<file path="src/rtl/demux_pkg.sv">
// Shared defaults and routing-mode encoding for the 1:N demultiplexer.
package demux_pkg;

  localparam int unsigned DEF_DATA_WIDTH = 8;
  localparam int unsigned DEF_NUM_CH     = 4;

  typedef enum logic {
    MODE_RR  = 1'b0,
    MODE_SEL = 1'b1
  } mode_e;

endpackage

</file>
<file path="src/rtl/demux_ch_reg.sv">
// One-entry output register for a single demux channel.
// A load always wins over a drain, so a word taken by the consumer in the
// same cycle a new word arrives is replaced without a bubble.
module demux_ch_reg #(
  parameter int unsigned DATA_WIDTH = 8
) (
  input  logic                  clk,
  input  logic                  reset_L,
  input  logic                  i_load,
  input  logic                  i_drain,
  input  logic [DATA_WIDTH-1:0] i_data,
  output logic [DATA_WIDTH-1:0] o_data,
  output logic                  o_valid
);

  logic [DATA_WIDTH-1:0] r_data;
  logic                  r_valid;

  // Hold the word; reload on load, clear valid on drain, data kept on drain.
  always_ff @(posedge clk or negedge reset_L) begin
    if (!reset_L) begin
      r_data  <= '0;
      r_valid <= 1'b0;
    end else if (i_load) begin
      r_data  <= i_data;
      r_valid <= 1'b1;
    end else if (i_drain) begin
      r_valid <= 1'b0;
    end
  end

  assign o_data  = r_data;
  assign o_valid = r_valid;

endmodule

</file>
<file path="src/rtl/demux_rr_n.sv">
// 1:N valid/ready demultiplexer with round-robin or explicit channel select.
// Round-robin is strictly ordered: a full target stalls the input rather
// than skipping to a free channel.
module demux_rr_n
  import demux_pkg::*;
#(
  parameter  int unsigned DATA_WIDTH = DEF_DATA_WIDTH,
  parameter  int unsigned NUM_CH     = DEF_NUM_CH,
  localparam int unsigned SEL_W      = $clog2(NUM_CH)
) (
  input  logic                         clk,
  input  logic                         reset_L,
  input  logic [DATA_WIDTH-1:0]        data_in,
  input  logic                         valid_in,
  output logic                         ready_out,
  input  logic                         mode_in,
  input  logic [SEL_W-1:0]             sel_in,
  output logic [NUM_CH*DATA_WIDTH-1:0] data_out,
  output logic [NUM_CH-1:0]            valid_out,
  input  logic [NUM_CH-1:0]            ready_in,
  output logic [SEL_W-1:0]             rr_ptr_out
);

  logic [SEL_W-1:0]  r_rr_ptr;
  mode_e             w_mode;
  logic [SEL_W-1:0]  w_tgt;
  logic              w_accept;
  logic [NUM_CH-1:0] w_load;
  logic [NUM_CH-1:0] w_drain;
  logic [NUM_CH-1:0] w_valid;

  assign w_mode   = mode_e'(mode_in);
  assign w_tgt    = (w_mode == MODE_SEL) ? sel_in : r_rr_ptr;
  assign ready_out = !w_valid[w_tgt] || ready_in[w_tgt];
  assign w_accept = valid_in && ready_out;

  // Decode the accepted word onto its target channel; drains are per channel.
  always_comb begin
    w_load  = '0;
    w_drain = '0;
    for (int unsigned i = 0; i < NUM_CH; i++) begin
      w_load[i]  = w_accept && (w_tgt == SEL_W'(i));
      w_drain[i] = w_valid[i] && ready_in[i];
    end
  end

  // Round-robin pointer advances only on a round-robin accept.
  always_ff @(posedge clk or negedge reset_L) begin
    if (!reset_L) begin
      r_rr_ptr <= '0;
    end else if (w_accept && (w_mode == MODE_RR)) begin
      if (r_rr_ptr == SEL_W'(NUM_CH - 1)) begin
        r_rr_ptr <= '0;
      end else begin
        r_rr_ptr <= r_rr_ptr + SEL_W'(1);
      end
    end
  end

  assign rr_ptr_out = r_rr_ptr;
  assign valid_out  = w_valid;

  for (genvar g = 0; g < NUM_CH; g++) begin : g_ch
    logic [DATA_WIDTH-1:0] w_ch_data;

    demux_ch_reg #(
      .DATA_WIDTH (DATA_WIDTH)
    ) u_ch_reg (
      .clk     (clk),
      .reset_L (reset_L),
      .i_load  (w_load[g]),
      .i_drain (w_drain[g]),
      .i_data  (data_in),
      .o_data  (w_ch_data),
      .o_valid (w_valid[g])
    );

    assign data_out[g*DATA_WIDTH +: DATA_WIDTH] = w_ch_data;
  end

endmodule

</file>
<file path="config.mk">
export PLATFORM = asap7
export DESIGN_NAME = demux_rr_n
export DESIGN_NICKNAME = d
export VERILOG_FILES = /design/src/rtl/demux_pkg.sv /design/src/rtl/demux_ch_reg.sv /design/src/rtl/demux_rr_n.sv
export SDC_FILE = /design/constraint.sdc
export NUM_CORES = 1
export LEC_CHECK = 0
export BUFFER_PORTS_ARGS = -buffer_cell BUFx2_ASAP7_75t_R
export CAP_MARGIN = 10
export CORE_MARGIN = 3
export CORE_UTILIZATION = 57
export CORNER = BC
export CTS_CLUSTER_SIZE = 25
export DETAILED_ROUTE_END_ITERATION = 8
export GPL_TIMING_DRIVEN = 0
export PLACE_DENSITY = 0.86
export SETUP_SLACK_MARGIN = 2.0
export SKIP_LAST_GASP = 1
export SYNTH_ARGS = -nofsm -noshare
export SYNTH_HDL_FRONTEND = slang
export SYNTH_SLANG_ARGS = --single-unit
export TNS_END_PERCENT = 100
</file>
<file path="constraint.sdc">
# times in ps, capacitances in fF
create_clock -name clk -period 290 [get_ports clk]
set_input_delay 58 -clock clk [delete_from_list [all_inputs] [get_ports clk]]
set_output_delay 58 -clock clk [all_outputs]
set_load 3 [all_outputs]
</file>
<file path="asap7_excerpts/config.mk">
# From asap7/config.mk (excerpt)
# A value set with ?= is a default, which the design's own settings replace.
export DONT_USE_CELLS          = *x1p*_ASAP7* *xp*_ASAP7*
export DONT_USE_CELLS          += SDF* ICG*
export MIN_ROUTING_LAYER       ?= M2
export MIN_CLK_ROUTING_LAYER   ?= M4
export MAX_ROUTING_LAYER       ?= M7
</file>
<file path="asap7_excerpts/tech.lef">
# From asap7/lef/asap7_tech_1x_201209.lef (excerpt)
LAYER M2
  TYPE ROUTING ;
  DIRECTION HORIZONTAL ;
  WIDTH 0.018 ;
  PITCH 0.045 0.036 ;
END M2
LAYER M3
  TYPE ROUTING ;
  DIRECTION VERTICAL ;
  PITCH 0.036 ;
  WIDTH 0.018 ;
END M3
LAYER M4
  TYPE ROUTING ;
  DIRECTION HORIZONTAL ;
  PITCH 0.048 ;
  WIDTH 0.024 ;
END M4
LAYER M5
  TYPE ROUTING ;
  DIRECTION VERTICAL ;
  PITCH 0.048 ;
  WIDTH 0.024 ;
END M5
LAYER M6
  TYPE ROUTING ;
  DIRECTION HORIZONTAL ;
  PITCH 0.064 ;
  WIDTH 0.032 ;
END M6
LAYER M7
  TYPE ROUTING ;
  DIRECTION VERTICAL ;
  PITCH 0.064 ;
  WIDTH 0.032 ;
  TYPE ROUTING ;
  DIRECTION VERTICAL ;
END M7
# From asap7/lef/asap7sc7p5t_28_R_1x_220121a.lef (excerpt)
SITE asap7sc7p5t
  CLASS CORE ;
  SIZE 0.054 BY 0.270 ;
END asap7sc7p5t
</file>
<file path="asap7_excerpts/setRC.tcl">
# From asap7/setRC.tcl (excerpt)
# kohm/um and fF/um, for estimates until the routed wires are extracted.
set_layer_rc -layer M2 -resistance 4.62311E-02 -capacitance 1.84542E-01
set_layer_rc -layer M3 -resistance 3.63251E-02 -capacitance 1.53955E-01
set_layer_rc -layer M4 -resistance 2.03083E-02 -capacitance 1.89434E-01
set_layer_rc -layer M5 -resistance 1.93005E-02 -capacitance 1.71593E-01
set_layer_rc -layer M6 -resistance 1.18619E-02 -capacitance 1.76146E-01
set_layer_rc -layer M7 -resistance 1.25311E-02 -capacitance 1.47030E-01
set_wire_rc -signal -resistance 3.23151E-02 -capacitance 1.73323E-01
set_wire_rc -clock -resistance 5.13971E-02 -capacitance 1.44549E-01
</file>
<file path="asap7_excerpts/cells.lib">
/* An excerpt, not the whole library; the values are those that the flow read. It holds, for a
   selection of cell families, the type with the most total area after synthesis (run 1). It also
   covers part of the worst setup path after synthesis (run 1). Some of that path's arcs have their
   delay table, with only the index points near the path's slews and loads. Where several tables fit
   an arc's edges, the slowest sets its delay; tables that set no delay on this path are left out.
   All files have the units and conditions of the first. Other cells, attributes and tables are
   omitted. */
/* asap7/lib/NLDM/asap7sc7p5t_INVBUF_RVT_FF_nldm_220122.lib.gz */
library (asap7sc7p5t_INVBUF_RVT_FF_nldm_211120) {
  delay_model : table_lookup;
  capacitive_load_unit (1,ff);
  leakage_power_unit : "1pW";
  time_unit : "1ps";
  voltage_unit : "1V";
  input_threshold_pct_fall : 50;
  input_threshold_pct_rise : 50;
  nom_temperature : 0;
  nom_voltage : 0.77;
  output_threshold_pct_fall : 50;
  output_threshold_pct_rise : 50;
  slew_lower_threshold_pct_fall : 10;
  slew_lower_threshold_pct_rise : 10;
  slew_upper_threshold_pct_fall : 90;
  slew_upper_threshold_pct_rise : 90;
  operating_conditions (PVT_0P77V_0C) {
    process : 1;
    temperature : 0;
    voltage : 0.77;
  }
  lu_table_template (delay_template_7x7_x1) {
    variable_1 : input_net_transition;
    variable_2 : total_output_net_capacitance;
  }
  cell (BUFx6f_ASAP7_75t_R) {
    area : 0.1458;
    pin (Y) {
      direction : output;
      function : "A";
      timing () {
        related_pin : "A";
        timing_sense : positive_unate;
        timing_type : combinational;
        cell_fall (delay_template_7x7_x1) {
          index_1 ("5, 10, 20");
          index_2 ("2.88, 5.76, 11.52");
          values ( \
            "11.6621, 13.293, 16.0337", \
            "13.3651, 14.9841, 17.745", \
            "16.4406, 18.0847, 20.795" \
          );
        }
      }
    }
    pin (A) {
      direction : input;
      capacitance : 1.33316;
    }
  }
  cell (INVx1_ASAP7_75t_R) {
    area : 0.04374;
    leakage_power () {
      value : 32.6162;
    }
    pin (Y) {
      direction : output;
      function : "!A";
    }
    pin (A) {
      direction : input;
      capacitance : 0.683716;
    }
  }
}
/* asap7/lib/NLDM/asap7sc7p5t_OA_RVT_FF_nldm_211120.lib.gz */
library (asap7sc7p5t_OA_RVT_FF_nldm_211120) {
  lu_table_template (delay_template_7x7_x1) {
    variable_1 : input_net_transition;
    variable_2 : total_output_net_capacitance;
  }
  cell (OA21x2_ASAP7_75t_R) {
    area : 0.10206;
    leakage_power () {
      value : 118.393;
    }
    pin (Y) {
      direction : output;
      function : "(A1 * B) + (A2 * B)";
      timing () {
        related_pin : "B";
        timing_sense : positive_unate;
        timing_type : combinational;
        when : "(A1 * !A2)";
        cell_rise (delay_template_7x7_x1) {
          index_1 ("10, 20, 40");
          index_2 ("1.44, 2.88, 5.76");
          values ( \
            "17.1387, 19.688, 24.067", \
            "18.9316, 21.4773, 25.8598", \
            "21.713, 24.3251, 28.7729" \
          );
        }
      }
    }
    pin (A1) {
      direction : input;
      capacitance : 0.618357;
    }
    pin (A2) {
      direction : input;
      capacitance : 0.64849;
    }
    pin (B) {
      direction : input;
      capacitance : 0.636321;
    }
  }
}
/* asap7/lib/NLDM/asap7sc7p5t_SIMPLE_RVT_FF_nldm_211120.lib.gz */
library (asap7sc7p5t_SIMPLE_RVT_FF_nldm_250407) {
  lu_table_template (delay_template_7x7) {
    variable_1 : input_net_transition;
    variable_2 : total_output_net_capacitance;
  }
  cell (AND4x2_ASAP7_75t_R) {
    area : 0.11664;
    pin (Y) {
      direction : output;
      function : "(A * B * C * D)";
      timing () {
        related_pin : "C";
        timing_sense : positive_unate;
        timing_type : combinational;
        cell_fall (delay_template_7x7) {
          index_1 ("5, 10");
          index_2 ("1.44, 2.88");
          values ( \
            "13.2286, 15.3697", \
            "14.9446, 17.0871" \
          );
        }
      }
    }
    pin (A) {
      direction : input;
      capacitance : 0.656848;
    }
    pin (B) {
      direction : input;
      capacitance : 0.613642;
    }
    pin (C) {
      direction : input;
      capacitance : 0.611367;
    }
    pin (D) {
      direction : input;
      capacitance : 0.629098;
    }
  }
  cell (NAND2x1_ASAP7_75t_R) {
    area : 0.08748;
    cell_leakage_power : 73.0228;
    leakage_power () {
      value : 73.0228;
    }
    pin (Y) {
      direction : output;
      function : "(!A) + (!B)";
    }
    pin (A) {
      direction : input;
      capacitance : 1.07898;
    }
    pin (B) {
      direction : input;
      capacitance : 1.08055;
    }
  }
  cell (NAND2x2_ASAP7_75t_R) {
    area : 0.1458;
    pin (Y) {
      direction : output;
      function : "(!A) + (!B)";
      timing () {
        related_pin : "B";
        timing_sense : negative_unate;
        timing_type : combinational;
        cell_rise (delay_template_7x7) {
          index_1 ("5, 10, 20");
          index_2 ("1.44, 2.88");
          values ( \
            "6.34255, 8.44249", \
            "7.92297, 10.0419", \
            "10.1703, 12.9648" \
          );
        }
      }
    }
    pin (A) {
      direction : input;
      capacitance : 2.09909;
    }
    pin (B) {
      direction : input;
      capacitance : 2.22176;
    }
  }
  cell (OR2x2_ASAP7_75t_R) {
    area : 0.08748;
    pin (Y) {
      direction : output;
      function : "(A) + (B)";
      timing () {
        related_pin : "B";
        timing_sense : positive_unate;
        timing_type : combinational;
        cell_fall (delay_template_7x7) {
          index_1 ("5, 10");
          index_2 ("1.44, 2.88");
          values ( \
            "16.225, 18.6723", \
            "17.7157, 20.1673" \
          );
        }
      }
    }
    pin (A) {
      direction : input;
      capacitance : 0.574119;
    }
    pin (B) {
      direction : input;
      capacitance : 0.572042;
    }
  }
  cell (OR4x1_ASAP7_75t_R) {
    area : 0.10206;
    pin (Y) {
      direction : output;
      function : "(A) + (B) + (C) + (D)";
      timing () {
        related_pin : "D";
        timing_sense : positive_unate;
        timing_type : combinational;
        cell_fall (delay_template_7x7) {
          index_1 ("5, 10");
          index_2 ("0.72, 1.44");
          values ( \
            "25.4774, 28.3551", \
            "26.2724, 29.148" \
          );
        }
      }
    }
    pin (A) {
      direction : input;
      capacitance : 0.65693;
    }
    pin (B) {
      direction : input;
      capacitance : 0.613645;
    }
    pin (C) {
      direction : input;
      capacitance : 0.612334;
    }
    pin (D) {
      direction : input;
      capacitance : 0.630443;
    }
  }
}
/* asap7/lib/NLDM/asap7sc7p5t_SEQ_RVT_FF_nldm_220123.lib */
library (asap7sc7p5t_SEQ_RVT_FF_nldm_220123) {
  cell (DFFASRHQNx1_ASAP7_75t_R) {
    area : 0.37908;
    leakage_power () {
      value : 190.671;
    }
    pin (QN) {
      direction : output;
      function : "IQN";
    }
    pin (CLK) {
      direction : input;
      capacitance : 0.503152;
    }
    pin (D) {
      direction : input;
      capacitance : 0.623429;
    }
    pin (RESETN) {
      direction : input;
      capacitance : 0.802909;
    }
    pin (SETN) {
      direction : input;
      capacitance : 1.16446;
    }
    ff (IQN,IQNN) {
      clear : "!SETN";
      clocked_on : "CLK";
      next_state : "!D";
      preset : "!RESETN";
    }
  }
}
</file>
Cells and area after synthesis (run 1), for the excerpt's cell types
Cells by type: DFFASRHQNx1 (count 38, area 14.405 µm²); OA21x2 (count 33, area 3.368 µm²); NAND2x1 (count 35, area 3.062 µm²); INVx1 (count 42, area 1.837 µm²); BUFx6f (count 5, area 0.729 µm²); OR4x1 (count 4, area 0.408 µm²); NAND2x2 (count 2, area 0.292 µm²); OR2x2 (count 3, area 0.262 µm²); AND4x2 (count 2, area 0.233 µm²); types not in the excerpt (9) (count 22, area 2.916 µm²); all cells (count 186, area 27.512 µm²).

Cell delays on the worst setup path before layout (run 1)
No wires, ideal clock.

Path kind: input -> register. Input arrival: 58.0 ps.

Arcs: OR2x2 (pins B->Y, edges fall->fall, input slew 0.0 ps, fanout 1, load capacitance 1.33 fF, cell delay 14.5 ps, output arrival 72.5 ps); BUFx6f (pins A->Y, edges fall->fall, input slew 8.0 ps, fanout 6, load capacitance 5.28 fF, cell delay 14.0 ps, output arrival 86.6 ps); AND4x2 (pins C->Y, edges fall->fall, input slew 7.9 ps, fanout 2, load capacitance 1.86 fF, cell delay 14.8 ps, output arrival 101.4 ps); OR4x1 (pins D->Y, edges fall->fall, input slew 8.2 ps, fanout 1, load capacitance 1.33 fF, cell delay 28.4 ps, output arrival 129.8 ps); BUFx6f (pins A->Y, edges fall->fall, input slew 13.1 ps, fanout 8, load capacitance 10.16 fF, cell delay 18.0 ps, output arrival 147.9 ps); BUFx12f (pins A->Y, edges fall->fall, input slew 12.1 ps, fanout 10, load capacitance 8.79 fF, cell delay 15.4 ps, output arrival 163.3 ps); NAND2x2 (pins B->Y, edges fall->rise, input slew 8.1 ps, fanout 1, load capacitance 0.64 fF, cell delay 6.1 ps, output arrival 169.4 ps); OA21x2 (pins B->Y, edges rise->rise, input slew 11.8 ps, fanout 1, load capacitance 0.62 fF, cell delay 16.0 ps, output arrival 185.5 ps).

Data arrival time: 185.5 ps. Data required time: 275.4 ps. Setup slack: 89.9 ps.

==> flow_summary.ini, run 1 <==
[sta]
worst_pin_slew_ps = 124
hold_ws_ps = 22.9
relSlewSlack_pct = 61.1
tns_ps = 0
hold_viol_final = 0
rsz0062_at_grt = false
fmax_mhz = 3900
fin_crit_ps = 257
fin_crit_sh_pct = 88.5
finClkSkew_ps = 3.68
drv_slew = 0
setup_violations = 0

[layout]
area_growth_pct = 27.7
layout_commonest_cell = BUFx2
multi_input_area_sq_um = 9.16
ff_latch_area_sq_um = 14.4
drive_gt1_share_pct = 42.0
n_antenna_cell = 0
finish.utilization_pct = 78.4
fill_cells = 241
nets = 304
final_cell_mix = BUFx2 (67), INVx1 (42), DFFASRHQNx1 (38), TIEHIx1 (38), NAND2x1 (35)

[job]
drv_cap = 0

[routing]
wl_microns = 626
drt-m2-wl_microns = 196
wl_per_cell_microns = 1.87
via_count = 1897
firstDrtPassIters = 4
routed_via_density = 5.68
wl_m3_microns = 280
drtIter0Drc = 57
drc = 0
ant_nets = 0
wl_m4_microns = 105

[clock_network]
cts_root_buffer = BUFx2
clock_path_buffers = 2
cts_setup_buffers = 0
cts_max_level = 2
cts_resized = 0
cts_made_buffers = 5
cts.reportedPaths.clkPinSlew_ps = 24
clock_sinks = 38
postCtsHoldBufs = 0
clock_latency_ps = 39
cts_tree = built

[floorplanning]
die_h_microns = 12.9
io_pins = 57
initial_core_util_pct = 61.4
rows = 24
dieArea_sq_um = 168
die_w_microns = 12.9
coreArea_sq_um = 44.8

[global_route]
grt_overflow = 0
grt_use_total_pct = 4.57
grt_max_degree = 39
grt_pass1_wl_microns = 946
grt_pass1_vias = 1779

[logic_synthesis]
ys_types = 18
syn_inst = 186
synth-seq-area-share_pct = 52.4
avgSynthCellArea_sq_um = 0.148
ys_warn_count = 1
synth-seq-cells = 38
mappedNetlistArea_sq_um = 27.5

[placed_design]
routabilityCongestion = 0.513
port_buffers = 56
hpwl_microns = 501

[setup_path]
crit_type = flop to output pin
worstPathCellList = OR2x2 > BUFx6f > AND4x2 > OAI21x1 > AND2x2 > BUFx2
crit_arrival_ps = 199
end_kind = output pin
worstPathRequired_ps = 232
reg2regPathDepth = 8
path_max_fanout = 6
max_stage_delay_ps = 52
startpoint_type = flop
cpMaxStageDelayCell = DFFASRHQNx1

[power_and_ir_drop]
peakVddDrop_mv = 4.78
p_per_area_mw_per_mm2 = 28900
total_power_mw = 1.02
leakagePower_nw = 18.8

[run_status]
status = finished clean

[hold_path]
hold_depth = 2
worstHoldPathType = input port to flop
## sequential cells by signal (all words and copies together) (netlist names)
signal                 flops
rr_ptr_out                 2
g_ch.u_ch_reg.o_data      32
g_ch.u_ch_reg.o_valid      4
## per-stage QoR
step                      cells  cell area (sq um)  setup slack, ps
after floorplan             223               29.1             89.9
after global routing        334               35.1             25.9
after CTS                   334               35.1             33.4
after global placement      327               34.6             52.4
final                       334               35.1             33.5
after detailed placement    327               34.6             51.2
## logic make-up after synthesis
kind of cell    after synthesis  synth area share, %
buf+inv                      55                 14.2
simple gates                 50                 16.9
compound gates               40                 15.2
flops                        38                 52.4
xor+xnor                      2                 1.17
other cells                   1                0.159
## path summary, 6_finish.rpt
kind / startpoint / endpoint / slack (ps)
max in group asynchronous: reset_L / g_ch[1].u_ch_reg.o_data[6] / 225
min in group asynchronous: reset_L / g_ch[3].u_ch_reg.o_valid / 37
min: ready_in[2] / g_ch[2].u_ch_reg.o_valid / 23
max reg2reg: rr_ptr_out[0] / g_ch[2].u_ch_reg.o_data[6] / 82
min reg2reg: g_ch[2].u_ch_reg.o_valid / g_ch[2].u_ch_reg.o_valid / 39
max: rr_ptr_out[0] / ready_out / 33
## cell usage after synthesis
cell type / count / area share, %
BUFx6f: 5 / 2.6
AND2x2: 2 / 0.64
OAI21x1: 5 / 2.1
INVx1: 42 / 6.7
OR2x2: 3 / 0.95
AND4x1: 1 / 0.37
OR4x1: 4 / 1.5
AND5x1: 1 / 0.42
TIEHIx1: 1 / 0.16
AOI21x1: 2 / 0.85
OA21x2: 33 / 12
BUFx12f: 4 / 3.8
XNOR2x2: 2 / 1.2
NAND2x1: 35 / 11
NAND2x2: 2 / 1.1
AND4x2: 2 / 0.85
DFFASRHQNx1: 38 / 52
BUFx2: 4 / 1.1
## worst max-delay path, delay by kind of cell (launching register included)
family,cells,cell delay (ps)
AO/OA/AOI/OAI,1,10
AND/OR/NAND/NOR,3,66
flip-flops,1,52
buffers and inverters,2,30
## per-layer routing
| metal | track usage (%) | up-vias | part of all wire (%) |
|---|---|---|---|
| M7 | 0 | - | 0 |
| M6 | 0 | 0 | 0 |
| M5 | 2.23 | 0 | 7.0 |
| M4 | 3.66 | 33 | 17 |
| M3 | 8.23 | 135 | 45 |
| M2 | 8.51 | 1010 | 31 |
| M1 | - | 719 | - |
## report_power, final
part	switching [mW]	internal, mW
registers	0.0760	0.338
clock network	0.0601	0.0321
logic	0.247	0.263
total	0.383	0.633
## final cells by class
cell class	instances	share of cell area [%]
timing repair buffer	56	11.6
inverter	42	5.23
clock buffer	7	1.45
sequential	38	41.0
tap	48	3.99
tie	38	4.73
buffer	13	5.89
multi-input combinational	92	26.1
Power figures use the tool's default switching activity.
==> inputs of run 2 (changes only) <==
--- a/config.mk
+++ b/config.mk
@@ -8,12 +8,13 @@
 export BUFFER_PORTS_ARGS = -buffer_cell BUFx2_ASAP7_75t_R
 export CAP_MARGIN = 10
 export CORE_MARGIN = 3
-export CORE_UTILIZATION = 57
+export CORE_UTILIZATION = 55
 export CORNER = BC
+export CTS_BUF_LIST = BUFx2_ASAP7_75t_R BUFx4_ASAP7_75t_R BUFx8_ASAP7_75t_R
 export CTS_CLUSTER_SIZE = 25
 export DETAILED_ROUTE_END_ITERATION = 8
 export GPL_TIMING_DRIVEN = 0
-export PLACE_DENSITY = 0.86
+export PLACE_DENSITY = 0.83
 export SETUP_SLACK_MARGIN = 2.0
 export SKIP_LAST_GASP = 1
 export SYNTH_ARGS = -nofsm -noshare
==> constraint.sdc (replaced) <==
# times in ps, capacitances in fF
create_clock -name clk -period 257 [get_ports clk]
set_input_delay 51.4 -clock clk [delete_from_list [all_inputs] [get_ports clk]]
set_output_delay 51.4 -clock clk [all_outputs]
set_load 3 [all_outputs]
==> flow_summary.ini, run 2 (synthesized netlist as in run 1, its figures left out) <==
[placed_design]
pre_cts_ws_ps = 32.1
port_buffers = 56
routabilityCongestion = 0.516
dpl_cell_area_sq_um = 34.7
hpwl_microns = 499

[clock_network]
cts_root_buffer = BUFx2
cts_resized = 0
cts_made_buffers = 5
cts_tree = built
clock_sinks = 38
clock_latency_ps = 39
clock_path_buffers = 2
cts_max_level = 2
cts.reportedPaths.clkPinSlew_ps = 26
cts_setup_buffers = 0
postCtsHoldBufs = 0

[floorplanning]
dieArea_sq_um = 171
io_pins = 57
initial_core_util_pct = 58.1
rows = 25
die_w_microns = 13.1
coreArea_sq_um = 47.4
die_h_microns = 13.1

[global_route]
grt_max_degree = 39
grt_overflow = 0
grt_use_total_pct = 4.52
m3_usage_pct = 8.41
top_usage_layer = M3
globalRoutem2Util_pct = 8.26
grt_pass1_vias = 1795
grt_pass1_wl_microns = 941
use_m4_pct = 3.08

[sta]
relSlewSlack_pct = 62.3
finClkSkew_ps = 3.24
tns_ps = 0
worst_pin_slew_ps = 121
hold_viol_final = 0
rsz0062_at_grt = false
drv_slew = 0
fmax_mhz = 4070
fin_crit_sh_pct = 95.7
setup_ws_ps = 11.1
hold_ws_ps = 15.9
fin_crit_ps = 246
setup_violations = 0

[routing]
drc = 0
routed_via_density = 5.47
ant_nets = 0
via_count = 1845
drtIter0Drc = 47
firstDrtPassIters = 3
wl_microns = 623
wl_per_cell_microns = 1.85

[layout]
layout_commonest_cell = BUFx2
largest_register_ffs = 32
n_antenna_cell = 0
final_cell_mix = BUFx2 (65), INVx1 (42), DFFASRHQNx1 (38), TIEHIx1 (38), NAND2x1 (35)
area_growth_pct = 28.5
nets = 304
drive_gt1_share_pct = 42.2
finalInstanceArea_sq_um = 35.4

[run_status]
status = finished clean

[power_and_ir_drop]
leakagePower_nw = 19.0
p_per_area_mw_per_mm2 = 32900
peakVddDrop_mv = 5.33

[hold_path]
hp-start = ready_in[2]
hold_depth = 2
hold_end = g_ch[2].u_ch_reg.o_valid
worstHoldPathType = input port to flop

[setup_path]
end_kind = output pin
worstReg2RegStart = rr_ptr_out[0]
startpoint_type = flop
path_max_fanout = 6
reg2regPathDepth = 8
crit_type = flop to output pin
worstPathRequired_ps = 206
r2r_slack_ps = 54
crit_arrival_ps = 194
r2r_end = g_ch[1].u_ch_reg.o_data[6]

[job]
drv_cap = 0
run 2: cell types whose count changed in the layout (fill, tap and decap cells not counted), sizes merged:
cell  previous run  this run
INV             42        44
BUF             76        75
run 2: area by class of cell:
type                    count  area, sq um
flip-flops and latches     38         14.4
fillers                   293         12.0
multi-input cells          92         9.16
repair buffers             56         4.08
plain buffers              13         2.07
inverters                  42         1.84
tie cells                  38         1.66
well taps                  50         1.46
clock buffers               6        0.539
clock inverters             2        0.146
run 2: worst max path at each step:
stage | startpoint | endpoint | slack, ps | cells past startpoint
finish | rr_ptr_out[0] | ready_out | 11 | 6
global placement | mode_in | ready_out | 33 | 7
global route | rr_ptr_out[0] | ready_out | 3 | 6
CTS | rr_ptr_out[0] | ready_out | 10 | 6
detailed placement | mode_in | ready_out | 32 | 7
floorplan | mode_in | g_ch[2].u_ch_reg.o_data[6] | 63 | 8
run 2: routing by layer:
layer,vias up,routed length [microns]
M6,0,0
M1,720,-
M5,0,53
M2,971,200
M7,-,0
M4,38,90
M3,116,278
run 2: stage by stage:
step | instances | total power, mW | util (%)
2_1_floorplan | 223 | 0.880 | -
3_3_place_gp | 329 | 1.05 | 73.2
3_5_place_dp | 329 | 1.06 | 73.2
4_1_cts | 337 | 1.18 | 74.6
5_1_grt | 337 | 1.21 | 74.6
6_report | 337 | 1.16 | 74.6
run 2: power by group:
part	leakage [nW]	total (mW)	switching, mW	internal, mW
clock	0.468	0.122	0.0747	0.0476
sequential	4.63	0.466	0.0842	0.382
combinational	13.9	0.576	0.279	0.297
total	19.0	1.16	0.438	0.726
run 2: critical path, cell delays in order, from the launching register on:
cell         delay (ps)
DFFASRHQNx1          50
OR2x2                20
BUFx6f               14
AND4x2               28
OAI21x1              10
AND2x2               17
BUFx2                16
==> inputs of run 3 (changes only) <==
--- a/config.mk
+++ b/config.mk
@@ -5,16 +5,17 @@
 export SDC_FILE = /design/constraint.sdc
 export NUM_CORES = 1
 export LEC_CHECK = 0
+export ABC_AREA = 1
 export BUFFER_PORTS_ARGS = -buffer_cell BUFx2_ASAP7_75t_R
 export CAP_MARGIN = 10
 export CORE_MARGIN = 3
-export CORE_UTILIZATION = 55
+export CORE_UTILIZATION = 58
 export CORNER = BC
 export CTS_BUF_LIST = BUFx2_ASAP7_75t_R BUFx4_ASAP7_75t_R BUFx8_ASAP7_75t_R
 export CTS_CLUSTER_SIZE = 25
 export DETAILED_ROUTE_END_ITERATION = 8
 export GPL_TIMING_DRIVEN = 0
-export PLACE_DENSITY = 0.83
+export PLACE_DENSITY = 0.84
 export SETUP_SLACK_MARGIN = 2.0
 export SKIP_LAST_GASP = 1
 export SYNTH_ARGS = -nofsm -noshare
==> flow_summary.ini, run 3 <==
[run_status]
status = finished clean

[setup_path]
path_max_fanout = 4
worstPathRequired_ps = 206
crit_arrival_ps = 197
crit_path_start = rr_ptr_out[0]
crit_type = flop to output pin
r2r_end = g_ch[3].u_ch_reg.o_data[7]
reg2regPathDepth = 11
worstReg2RegStart = rr_ptr_out[0]
end_kind = output pin
r2r_slack_ps = 20
endpoint = ready_out
startpoint_type = flop

[logic_synthesis]
synth-seq-cells = 38
ys_types = 19
synth_top_area_cell = DFFASRHQNx1
synthTopCellsByCount = OAI21x1 (47), INVx1 (45), DFFASRHQNx1 (38), NAND3x1 (33), NAND2x2 (25)
synth-seq-area-share_pct = 36.9
synth.area.top_cells = DFFASRHQNx1 (37%), OAI21x1 (14%), NAND3x1 (14%), NAND2x2 (9.3%), INVx1 (5.0%)
ys.flop_type = DFFASRHQNx1
syn_inst = 265
mappedNetlistArea_sq_um = 39.0
ys_warn_count = 1
synthArstFlopShare_pct = 100
avgSynthCellArea_sq_um = 0.147
synth_top_area_share_pct = 36.9
yosysMostFrequentCell = OAI21x1

[clock_network]
cts_root_buffer = BUFx2
cts_made_buffers = 5
clock_path_buffers = 2
cts.reportedPaths.clkPinSlew_ps = 25
clock_sinks = 38
clock_latency_ps = 39
cts_tree = built
cts_max_level = 2

[routing]
wl_m4_microns = 111
wl_microns = 826
wl_per_cell_microns = 1.96
wl_m3_microns = 405
routed_via_density = 6.02
ant_nets = 0
drtIter0Drc = 43
via_count = 2533
drc = 0
firstDrtPassIters = 4
top_layer = M5
drt-m2-wl_microns = 254

[sta]
fin_crit_ps = 248
tns_ps = 0
rsz0062_at_grt = true
worst_pin_slew_ps = 133
hold_viol_final = 0
setup_violations = 0
fin_crit_sh_pct = 96.6
setup_ws_ps = 8.70
fmax_mhz = 4030
drv_slew = 0
hold_ws_ps = 17.6
relSlewSlack_pct = 58.3
finClkSkew_ps = 3.35

[global_route]
grt_pass1_vias = 2499
grt_pass1_wl_mm = 1.30
grt_max_degree = 39
grt_use_total_pct = 5.17
grt_overflow = 0

[floorplanning]
coreArea_sq_um = 63.8
die_h_microns = 14.2
io_pins = 57
rows = 29
dieArea_sq_um = 202
initial_core_util_pct = 61.1
die_w_microns = 14.2

[placed_design]
routabilityCongestion = 0.525
port_buffers = 47
post-place-cells = 407
dpl_cell_area_sq_um = 45.7
hpwl_microns = 663
pre_cts_ws_ps = 26.3

[job]
drv_cap = 0

[power_and_ir_drop]
leakagePower_nw = 22.7
p_per_area_mw_per_mm2 = 28600
peakVddDrop_mv = 5.74
total_power_mw = 1.35

[layout]
largest_register_ffs = 32
area_growth_pct = 20.6
instances_no_fill = 421
drive_gt1_share_pct = 34.7
final_cell_mix = BUFx2 (66), OAI21x1 (47), INVx1 (44), DFFASRHQNx1 (38), TIEHIx1 (38)
nets = 380
finish.utilization_pct = 73.7
finalInstanceArea_sq_um = 47.0
n_antenna_cell = 0
layout_commonest_cell = BUFx2

[hold_path]
worstHoldPathType = input port to flop
==> run 3: cell count changes in the layout (fill, tap and decap cells not counted), moves of 6 or more <==
cell / change
NAND3x1: +33
BUFx3: +7
OA21x2: -33
OAI21x1: +42
NAND2x2: +24
NOR2x2: +6
AOI21x1: +12
NAND2x1: -21
==> run 3: power by group <==
group          leakage [nW]  internal, mW  switching (mW)
Clock                 0.353        0.0383          0.0751
Sequential             4.32         0.364          0.0441
Combinational          18.0         0.306           0.519
==> run 3: final cells by class <==
cell class / count / area (sq um)
inverter: 52 / 2.49
timing repair buffer: 53 / 4.02
clock buffer: 7 / 0.510
buffer: 23 / 2.70
tap: 58 / 1.69
multi-input combinational: 151 / 19.5
sequential: 38 / 14.4
fill: 335 / 16.8
clock inverter: 1 / 0.0729
tie: 38 / 1.66
==> run 3: layer usage <==
| layer | track usage, % | up-vias |
|---|---|---|
| M1 | - | 976 |
| M2 | 9.77 | 1384 |
| M3 | 10.2 | 131 |
| M4 | 3.00 | 42 |
| M5 | 2.34 | 0 |
| M6 | 0 | 0 |
| M7 | 0 | - |
==> run 3: what timing repair did <==
item | in CTS | in global routing
pin swaps | 1 | 2
setup buffers | 4 | 2
gates resized for setup | 0 | 4
endpoints found under the setup margin | 1 | 1
hold buffers | 0 | 0
==> run 3: cell families (layout without fill, tap and decap cells) <==
| family | Yosys count | in the layout | synth area share [%] |
|---|---|---|---|
| AO/OA/AOI/OAI | 65 | 65 | 19.7 |
| buffers and inverters | 75 | 136 | 13.3 |
| flip-flops | 38 | 38 | 36.9 |
| other | 1 | 38 | 0.112 |
| AND/OR/NAND/NOR | 86 | 86 | 29.9 |
==> run 3: worst min-delay path by stage <==
stage,startpoint,to,slack (ps),depth (start not counted)
5_1_grt,ready_in[2],g_ch[2].u_ch_reg.o_valid,15,2
2_1_floorplan,reset_L,g_ch[0].u_ch_reg.o_data[0],34,0
3_5_place_dp,g_ch[3].u_ch_reg.o_valid,g_ch[3].u_ch_reg.o_valid,43,1
4_1_cts,ready_in[0],g_ch[0].u_ch_reg.o_valid,17,2
3_3_place_gp,g_ch[0].u_ch_reg.o_valid,g_ch[0].u_ch_reg.o_valid,43,1
6_report,ready_in[0],g_ch[0].u_ch_reg.o_valid,18,2
==> run 3: critical path: stages, from the launching register on <==
cell and delay, ps:
DFFASRHQNx1 62, NOR2x2 20, BUFx6f 18, OAI21x1 10, AOI21x1 10, NOR2x1 13, NAND2x1 8, BUFx3 15
